File: config.mk
export PLATFORM = asap7
export DESIGN_NAME = warp_scheduler
export DESIGN_NICKNAME = d
export VERILOG_FILES = /design/src/rtl/gpgpu_pkg.sv /design/src/rtl/rr_arbiter.sv /design/src/rtl/warp_scheduler.sv
export SDC_FILE = /design/constraint.sdc
export NUM_CORES = 1
export LEC_CHECK = 0
export ABC_AREA = 1
export ABC_CLOCK_PERIOD_IN_PS = 1270
export BUFFER_PORTS_ARGS = -buffer_cell BUFx2_ASAP7_75t_R
export CAP_MARGIN = 20
export CORE_MARGIN = 1.5
export CORE_UTILIZATION = 60
export CORNER = TC
export DETAILED_ROUTE_END_ITERATION = 12
export GPL_TIMING_DRIVEN = 1
export PLACE_DENSITY = 0.81
export REMOVE_ABC_BUFFERS = 1
export SYNTH_ARGS = -nofsm -noshare
export SYNTH_HDL_FRONTEND = slang
export SYNTH_SLANG_ARGS = --single-unit
File: constraint.sdc
# times in ps, capacitances in fF
create_clock -name clk -period 1270 [get_ports clk]
set_clock_uncertainty 10 [all_clocks]
set_input_delay 127 -clock clk [delete_from_list [all_inputs] [get_ports clk]]
set_output_delay 127 -clock clk [all_outputs]
set_load 0.5 [all_outputs]
File: src/rtl/gpgpu_pkg.sv
// Shared GPGPU definitions used by the warp scheduler and its helpers.
// Holds the MP sizing constants and the warp/block identifier types so
// every block in the streaming multiprocessor agrees on their widths.
package gpgpu_pkg;

   localparam int NUM_WARPS     = 16;
   localparam int NUM_BLOCKS    = 8;
   localparam int WARPID_DEPTH  = $clog2(NUM_WARPS);
   localparam int BLOCKID_DEPTH = $clog2(NUM_BLOCKS);

   typedef logic [WARPID_DEPTH-1:0]  warp_id_t;
   typedef logic [BLOCKID_DEPTH-1:0] block_id_t;

endpackage

File: src/rtl/rr_arbiter.sv
// Combinational round-robin arbiter.
// Picks the first set bit of req, searching upward from ptr+1 and wrapping
// modulo WIDTH, so the slot at ptr itself is considered last.
// Ports:
//   req       - request vector, bit i is requester i
//   ptr       - index of the most recently granted requester
//   grant     - at least one request is set
//   grant_idx - index of the winning requester (0 when grant is low)
module rr_arbiter #(
   parameter int WIDTH = 16,
   parameter int IDX_W = $clog2(WIDTH)
) (
   input  logic [WIDTH-1:0] req,
   input  logic [IDX_W-1:0] ptr,
   output logic             grant,
   output logic [IDX_W-1:0] grant_idx
);

   // Walk the WIDTH slots after ptr in rotating order; the first hit wins.
   always_comb begin
      int               s;
      logic [IDX_W-1:0] slot;
      grant     = 1'b0;
      grant_idx = '0;
      s         = 0;
      slot      = '0;
      for (int k = 1; k <= WIDTH; k++) begin
         s    = (int'(ptr) + k) % WIDTH;
         slot = IDX_W'(s);
         if (!grant && req[slot]) begin
            grant     = 1'b1;
            grant_idx = slot;
         end
      end
   end

endmodule

File: src/rtl/warp_scheduler.sv
// Per-MP warp scheduler.
// Grants one ready warp per cycle into the pipeline using round-robin order
// over all warp slots, and releases block-level BAR barriers once every live
// warp of a block has arrived.
// Ports:
//   clk        - clock
//   rst        - asynchronous active-low reset
//   ready      - per-warp ready flags
//   valid      - per-warp valid (slot occupied) flags
//   warp_bid   - block ID owning each warp slot
//   stall      - pipeline cannot take a warp this cycle
//   bar_arrive - one warp of block bar_bid executed BAR this cycle
//   bar_bid    - block ID of the arriving warp
//   enter      - a warp is granted this cycle (combinational)
//   enter_id   - granted warp slot (combinational)
//   bar_rst    - one-cycle barrier release pulse
//   bar_id     - block being released
module warp_scheduler
   import gpgpu_pkg::*;
(
   input  logic                 clk,
   input  logic                 rst,
   input  logic [NUM_WARPS-1:0] ready,
   input  logic [NUM_WARPS-1:0] valid,
   input  block_id_t            warp_bid [NUM_WARPS],
   input  logic                 stall,
   input  logic                 bar_arrive,
   input  block_id_t            bar_bid,
   output logic                 enter,
   output warp_id_t             enter_id,
   output logic                 bar_rst,
   output block_id_t            bar_id
);

   localparam int CNT_W = WARPID_DEPTH + 1;
   typedef logic [CNT_W-1:0] cnt_t;

   logic [NUM_WARPS-1:0]  cand;
   logic                  arb_any;
   warp_id_t              arb_idx;
   warp_id_t              rr_ptr;
   cnt_t                  live_cnt [NUM_BLOCKS];
   cnt_t                  arr_cnt  [NUM_BLOCKS];
   logic [NUM_BLOCKS-1:0] rel_hit;
   logic                  rel_any;
   block_id_t             rel_bid;

   // Issue arbiter: the grant is combinational so a warp enters the pipeline
   // in the same cycle it is picked.
   assign cand = ready & valid;

   rr_arbiter #(
      .WIDTH (NUM_WARPS),
      .IDX_W (WARPID_DEPTH)
   ) u_issue_arb (
      .req       (cand),
      .ptr       (rr_ptr),
      .grant     (arb_any),
      .grant_idx (arb_idx)
   );

   assign enter    = ~stall & arb_any;
   assign enter_id = arb_idx;

   // Pointer remembers the last granted slot; reset value makes the first
   // search begin at slot 0.
   always_ff @(posedge clk or negedge rst) begin
      if (!rst) begin
         rr_ptr <= warp_id_t'(NUM_WARPS - 1);
      end else if (enter) begin
         rr_ptr <= enter_id;
      end
   end

   // Number of currently valid warps belonging to each block.
   always_comb begin
      for (int b = 0; b < NUM_BLOCKS; b++) begin
         live_cnt[b] = '0;
      end
      for (int b = 0; b < NUM_BLOCKS; b++) begin
         for (int i = 0; i < NUM_WARPS; i++) begin
            if (valid[i] && warp_bid[i] == block_id_t'(b)) begin
               live_cnt[b] = live_cnt[b] + cnt_t'(1);
            end
         end
      end
   end

   // A block is satisfied once its arrivals reach its live warp count. Using
   // >= lets warps that exit mid-barrier, or a block with no live warps left,
   // still release the ones that are waiting.
   always_comb begin
      for (int b = 0; b < NUM_BLOCKS; b++) begin
         rel_hit[b] = (arr_cnt[b] != '0) && (arr_cnt[b] >= live_cnt[b]);
      end
   end

   // Priority encoder: lowest satisfied block is released first, the others
   // stay satisfied and go out on later cycles.
   always_comb begin
      rel_any = |rel_hit;
      rel_bid = '0;
      for (int b = NUM_BLOCKS - 1; b >= 0; b--) begin
         if (rel_hit[b]) begin
            rel_bid = block_id_t'(b);
         end
      end
   end

   // Registered release pulse and per-block arrival counters. An arrival for
   // the block being released lands after the clear, so it opens the next
   // barrier generation with a count of one.
   always_ff @(posedge clk or negedge rst) begin
      if (!rst) begin
         for (int b = 0; b < NUM_BLOCKS; b++) begin
            arr_cnt[b] <= '0;
         end
         bar_rst <= 1'b0;
         bar_id  <= '0;
      end else begin
         bar_rst <= rel_any;
         if (rel_any) begin
            bar_id <= rel_bid;
         end
         for (int b = 0; b < NUM_BLOCKS; b++) begin
            if (rel_any && rel_bid == block_id_t'(b)) begin
               arr_cnt[b] <= (bar_arrive && bar_bid == block_id_t'(b)) ? cnt_t'(1) : '0;
            end else if (bar_arrive && bar_bid == block_id_t'(b)) begin
               arr_cnt[b] <= arr_cnt[b] + cnt_t'(1);
            end
         end
      end
   end

endmodule
==> impl_metrics.yaml, run 1 <==
timing:
  setup_viol: 0
  unrepaired_setup_endpoints_after_global_routing: "no"
  slew-limit-headroom_pct: 49.1
  worst_pin_slew_ps: 163
  fmaxAchievable_mhz: 818
  finalCritPeriodShare_pct: 96.3
  minimum_clock_period_after_layout_ps: 1223
  slew_violations: 0
  final-hold-violation-count: 0
  holdWs_ps: 41.7
power_and_ir_drop:
  p_switching_mw: 0.421
  register_share_of_total_power_pct: 10.3
  cellPowerDensity_nw_per_um2: 3430
  peakVddDrop_v: 0.00224
  combinational_group_share_of_total_power_pct: 85.8
  leakagePower_nw: 184
  internal_power_mw: 0.343
  sw_frac_of_total_pct: 55.1
  finalPower_mw: 0.765
  clockPowerShare_pct: 3.9
critical_path:
  critical_path.reg2reg.startpoint: "rr_ptr[0]$_DFFE_PN1P_"
  critPathTopFamily: "simple AND/OR/NAND/NOR gates"
  slowest_cp_cell: "FAx1"
  critPathCaptureType: "register"
  crit-reg2reg-capture: "rr_ptr[2]$_DFFE_PN1P_"
  timing.critical_path.buf_inv: 6
  critical_path_cell_count: 32
  setup.worst_path.class: "input pin to register"
  internal_reg_to_reg_setup_slack_ps: 498
  worst_reg_to_reg_path_cell_count: 24
  cp.arrival_ps: 1256
  start_kind: "input pin"
  cp-endpoint: "arr_cnt[18]$_DFFE_PN0P_"
  worst_setup_path_startpoint: "valid[0]"
  required_ps: 1303
  timing.critical_path.slowest_cell_delay_ps: 102
  crit_path_max_fanout: 8
run:
  cap_violations: 0
run_status:
  outcome: "complete, no violations"
clocking:
  root_buffer: "BUFx4"
  clock_tree.buffer_depth: 2
  htree_levels: 2
  cts.sink_count: 48
  worst_setup_hold_path_clk_slew_ps: 28
  worst_skew_pair_later_pin_latency_ps: 63
  tritoncts.num_buffers: 5
  tritoncts: "built"
  cts-resized-gates: 0
routing:
  antenna_left: 0
  wl_mm: 4.29
  vias: 16700
  drt_pass1_iterations: 4
  initial_drc_count: 304
  post_drt_wl_per_cell_um: 1.88
  drc_errors: 0
  vias_per_cell: 7.33
hold_path:
  worstHoldPathType: "input pin to asynchronous set/reset pin"
synth:
  synth_simple_gate_area_share_pct: 35.0
  dominantRegCellSynth: "DFFASRHQNx1"
  synth.top_cells.by_area: "AOI21x1, OAI21x1, DFFASRHQNx1"
  post_synth_fa_ha_maj_area_fraction_pct: 4.74
  synth_comb_area_leader: "compound AO/OA/AOI/OAI gates"
  post_synth_instance_area_um2: 210
  flop_and_latch_count_out_of_synthesis: 48
  synth_largest_type_area_fraction_pct: 14.7
  ys_types: 41
  synthCells: 2012
  postSynthAreaPerCell_um2: 0.104
  ys_seq_area_share_pct: 8.67
  synthArstFlopShare_pct: 100
  yosys_warnings: 1
  synth_top_area_cell: "AOI21x1"
  yosys.area_share.xor_xnor_pct: 8.03
  synth_compound_gate_area_share_pct: 35.1
layout:
  filler_instances: 1907
  finalNetCount: 2274
  multi_input_area_um2: 174
  mostFrequentLayoutCell: "INVx1"
  syn_to_final_growth_pct: 6.04
  antenna-diode-count: 0
  final_cell_mix: "INVx1, AOI21x1, OAI21x1, NOR2x1, NAND2x1"
  final_layout_size_suffix_gt1_share_pct: 18.9
  postLayoutCellArea_um2: 223
  postLayoutCoreUtil_pct: 64.9
  register_area_um2: 18.2
floorplan:
  placeableCoreArea_um2: 343
  die_area_um2: 471
  die_y_um: 21.7
  floorplan.rows: 68
  die_width_um: 21.7
  initial_utilization_pct: 61.2
  ios: 96
place:
  place.gp.congestion: 0.602
  place.port_buffers: 95
  placement.cell_area_um2: 221
  dpl_hpwl_mm: 3.93
global_routing:
  grt.overflow.total: 0
  first_global_vias: 15300
  pin_count_of_the_biggest_net_entering_global_routing: 46
  grt_util_all_layers_pct: 11.0
  grt_pass1_wl_mm: 7.13
==> worst min path at each step <==
stage | startpoint | to | slack, ps | cells after the start
finish | rst | arr_cnt[6]$_DFFE_PN0P_ | 42 | 1
CTS | rst | arr_cnt[6]$_DFFE_PN0P_ | 39 | 1
detailed placement | bar_id[0]$_DFFE_PN0P_ | bar_id[0]$_DFFE_PN0P_ | 60 | 2
global route | rst | arr_cnt[9]$_DFFE_PN0P_ | 37 | 1
global placement | bar_id[0]$_DFFE_PN0P_ | bar_id[0]$_DFFE_PN0P_ | 59 | 2
floorplan | bar_id[1]$_DFFE_PN0P_ | bar_id[1]$_DFFE_PN0P_ | 57 | 2
==> cells in the mapped netlist (all sizes together) (17+ instances only) <==
cell,number
AND3,146
NOR3,17
NAND3,41
OAI21,250
OR3,30
FA,43
AO21,78
OA21,28
NOR2,206
NAND2,196
BUF,25
INV,358
XOR2,88
DFFASRHQN,48
XNOR2,17
AND2,111
AOI21,264
==> timing repair <==
action / CTS / global route
endpoints found under the setup margin: 26 / 5
setup buffers: 1 / 2
pin swaps: 1 / 1
endpoints found under the hold margin: 0 / 0
hold buffers: 0 / 0
==> layout make-up <==
type	instances	share of cell area (%)
Inverter	358	7.11
Tap cell	136	1.78
Sequential cell	48	8.17
Clock inverter	1	0.0524
Clock buffer	7	0.400
Tie cell	48	0.943
Multi-Input combinational cell	1580	78.1
Timing Repair Buffer	103	3.43
==> stage by stage <==
step	worst slack (ps)	cells	setup TNS [ps]
2_1_floorplan	21.0	2034	0
3_3_place_gp	-84.8	2270	-1704
3_5_place_dp	-115	2270	-2727
4_1_cts	50.3	2279	0
5_1_grt	11.9	2281	0
6_report	47.3	2281	0
==> power by group through the flow <==
stage | sequential [mW] | clock (mW) | combinational [mW]
6_report | 0.0788 | 0.0295 | 0.656
4_1_cts | 0.0784 | 0.0300 | 0.653
3_3_place_gp | 0.0793 | 0 | 0.643
5_1_grt | 0.0801 | 0.0313 | 0.688
2_1_floorplan | 0.0784 | 0 | 0.570
3_5_place_dp | 0.0792 | 0 | 0.652
==> metal layers <==
metal,vias to the layer above,track usage [%],routed length [um]
M1,6751,-,-
M2,9077,25.5,1580
M3,825,23.7,2220
M4,59,2.27,410
M5,0,1.60,73
M6,0,0,0
M7,-,0,0
==> cell families after synthesis <==
| kind of cell | Yosys count |
|---|---|
| buffers and inverters | 383 |
| adder cells (fa/ha/maj) | 52 |
| AND/OR/NAND/NOR | 776 |
| XOR/XNOR | 105 |
| other | 1 |
| AO/OA/AOI/OAI | 647 |
| flip-flops | 48 |
==> flip-flops by register name, summed over array words and instances, names as in the netlist <==
name	flops
rr_ptr	4
arr_cnt	40
bar_id	3
bar_rst	1
Power figures use the tool's default switching activity.
==> run 2, diff against run 1 <==
--- a/config.mk
+++ b/config.mk
@@ -10,11 +10,10 @@
 export BUFFER_PORTS_ARGS = -buffer_cell BUFx2_ASAP7_75t_R
 export CAP_MARGIN = 20
 export CORE_MARGIN = 1.5
-export CORE_UTILIZATION = 60
+export CORE_UTILIZATION = 30
 export CORNER = TC
 export DETAILED_ROUTE_END_ITERATION = 12
 export GPL_TIMING_DRIVEN = 1
-export PLACE_DENSITY = 0.81
 export REMOVE_ABC_BUFFERS = 1
 export SYNTH_ARGS = -nofsm -noshare
 export SYNTH_HDL_FRONTEND = slang
==> run 2 against run 1 <==
Net effect:
- via count fell by 0.99%
- maximum frequency rose by 0.20%
- sequential cell count did not move
- count of clock-buffer cells in the layout fell by 2
- sequential power rose by 5.5%
- core utilization fell by 32 points
- total power rose by 0.40%
- global-route usage fell by 4.3 points
- final cell count rose by 4.6%
- hold slack improved by 16 ps
==> impl_metrics.yaml, run 2 (synthesis results as in run 1) <==
run_status:
  outcome: "complete, no violations"
floorplan:
  ios: 96
  die_area_um2: 867
  die_width_um: 29.5
  die_y_um: 29.5
  initial_utilization_pct: 30.4
  floorplan.rows: 97
  placeableCoreArea_um2: 692
timing:
  worst_pin_slew_ps: 191
  slew-limit-headroom_pct: 40.2
  minimum_clock_period_after_layout_ps: 1220
  final-hold-violation-count: 0
  fmaxAchievable_mhz: 820
  finalCritPeriodShare_pct: 96.1
  setup_viol: 0
  unrepaired_setup_endpoints_after_global_routing: "no"
  holdWs_ps: 57.3
  slew_violations: 0
critical_path:
  start_kind: "input pin"
  critical_path.reg2reg.startpoint: "rr_ptr[0]$_DFFE_PN1P_"
  required_ps: 1295
  setup.worst_path.class: "input pin to register"
  timing.critical_path.slowest_cell_delay_ps: 102
  internal_reg_to_reg_setup_slack_ps: 426
  worst_reg_to_reg_path_cell_count: 22
  crit_path_max_fanout: 8
  critPathCaptureType: "register"
  slowest_cp_cell: "FAx1"
  crit-reg2reg-capture: "rr_ptr[2]$_DFFE_PN1P_"
  cp.arrival_ps: 1245
layout:
  postLayoutCellArea_um2: 226
  final_layout_size_suffix_gt1_share_pct: 18.9
  syn_to_final_growth_pct: 7.64
  antenna-diode-count: 0
  finalNetCount: 2273
  reg.largest.list: "arr_cnt x40, rr_ptr x4, bar_id x3"
  registers.top_by_ff_count: "arr_cnt"
  largest_register_ffs: 40
  final_cell_mix: "INVx1, AOI21x1, OAI21x1, NOR2x1, NAND2x1"
  mostFrequentLayoutCell: "INVx1"
  filler_instances: 3381
hold_path:
  worstHoldPathType: "input pin to asynchronous set/reset pin"
routing:
  antenna_left: 0
  vias_per_cell: 6.93
  m4WireLength_um: 378
  drt_pass1_iterations: 4
  m2_length_mm: 1.89
  initial_drc_count: 275
  post_drt_wl_per_cell_um: 2.00
  wl_mm: 4.77
  drc_errors: 0
  vias: 16500
  m3WireLength_mm: 2.43
place:
  place.gp.congestion: 0.585
  dpl_hpwl_mm: 4.40
  placement.cell_area_um2: 224
  place.port_buffers: 95
run:
  cap_violations: 0
clocking:
  clock_tree.buffer_depth: 2
  worst_skew_pair_later_pin_latency_ps: 53
  worst_setup_hold_path_clk_slew_ps: 21
  htree_levels: 2
  tritoncts: "built"
  tritoncts.num_buffers: 5
  cts.sink_count: 48
  cts-resized-gates: 0
  cts_hold_buf: 0
  root_buffer: "BUFx8"
power_and_ir_drop:
  leakagePower_nw: 184
  peakVddDrop_v: 0.00185
  cellPowerDensity_nw_per_um2: 3400
global_routing:
  grt.overflow.total: 0
  first_global_vias: 15100
  grt_util_all_layers_pct: 6.70
  grt_pass1_wl_mm: 7.65
  pin_count_of_the_biggest_net_entering_global_routing: 42
run 2: changes by cell type in the layout (fill, tap and decap cells not counted), sizes merged:
cell / delta
INV: +1
BUF: -3
CKINVDC: +1
run 2: worst max-delay path by stage:
| stage | startpoint | cells after the start | to | slack, ps |
|---|---|---|---|---|
| CTS | valid[0] | 33 | arr_cnt[16]$_DFFE_PN0P_ | 31 |
| floorplan | valid[0] | 31 | arr_cnt[16]$_DFFE_PN0P_ | 21 |
| detailed placement | valid[0] | 33 | arr_cnt[16]$_DFFE_PN0P_ | -28 |
| finish | valid[0] | 32 | arr_cnt[16]$_DFFE_PN0P_ | 50 |
| global placement | valid[0] | 33 | arr_cnt[17]$_DFFE_PN0P_ | -4 |
| global route | valid[0] | 32 | arr_cnt[16]$_DFFE_PN0P_ | 5 |
run 2: final cells by class:
type | count | area [um^2] | area share [%]
flip-flops and latches | 48 | 18.2 | 8.05
multi-input cells | 1580 | 174 | 76.9
well taps | 243 | 7.09 | 3.14
tie cells | 48 | 2.10 | 0.929
repair buffers | 102 | 7.54 | 3.34
inverters | 358 | 15.8 | 7.01
clock inverters | 3 | 0.467 | 0.206
clock buffers | 5 | 0.875 | 0.387
run 2: routing by layer:
layer / up-vias / share of wire [%] / global-route usage (%)
M6: 0 / 0 / 0
M7: - / 0 / 0
M3: 637 / 51 / 14.1
M2: 9110 / 40 / 15.8
M4: 50 / 7.9 / 1.55
M5: 0 / 1.5 / 0.809
M1: 6749 / - / -
run 2: where the power goes:
| part | switching, mW | internal (mW) | total, mW |
|---|---|---|---|
| clock | 0.0177 | 0.0147 | 0.0324 |
| sequential | 0.0260 | 0.0571 | 0.0831 |
| combinational | 0.379 | 0.272 | 0.652 |
| total | 0.423 | 0.344 | 0.768 |
run 2: stage by stage:
step | utilization [%] | power, mW | setup WS [ps] | cells | TNS (ps)
2_1_floorplan | - | 0.648 | 21.0 | 2034 | 0
3_3_place_gp | 32.4 | 0.729 | -3.72 | 2376 | -12.4
3_5_place_dp | 32.4 | 0.737 | -28.5 | 2376 | -172
4_1_cts | 32.6 | 0.770 | 31.4 | 2384 | 0
5_1_grt | 32.7 | 0.808 | 4.57 | 2387 | 0
6_report | 32.7 | 0.768 | 49.8 | 2387 | 0
run 2: what timing repair did:
action                                  CTS  global route
setup buffers                             0             3
endpoints found under the setup margin    0             7
endpoints found under the hold margin     0             0
run 2: critical path: cells and delay by family:
kind / cells / cell delay [ps]
compound gates: 4 / 106
xor+xnor: 3 / 123
fa+ha+maj: 5 / 361
buf+inv: 6 / 147
simple gates: 14 / 373
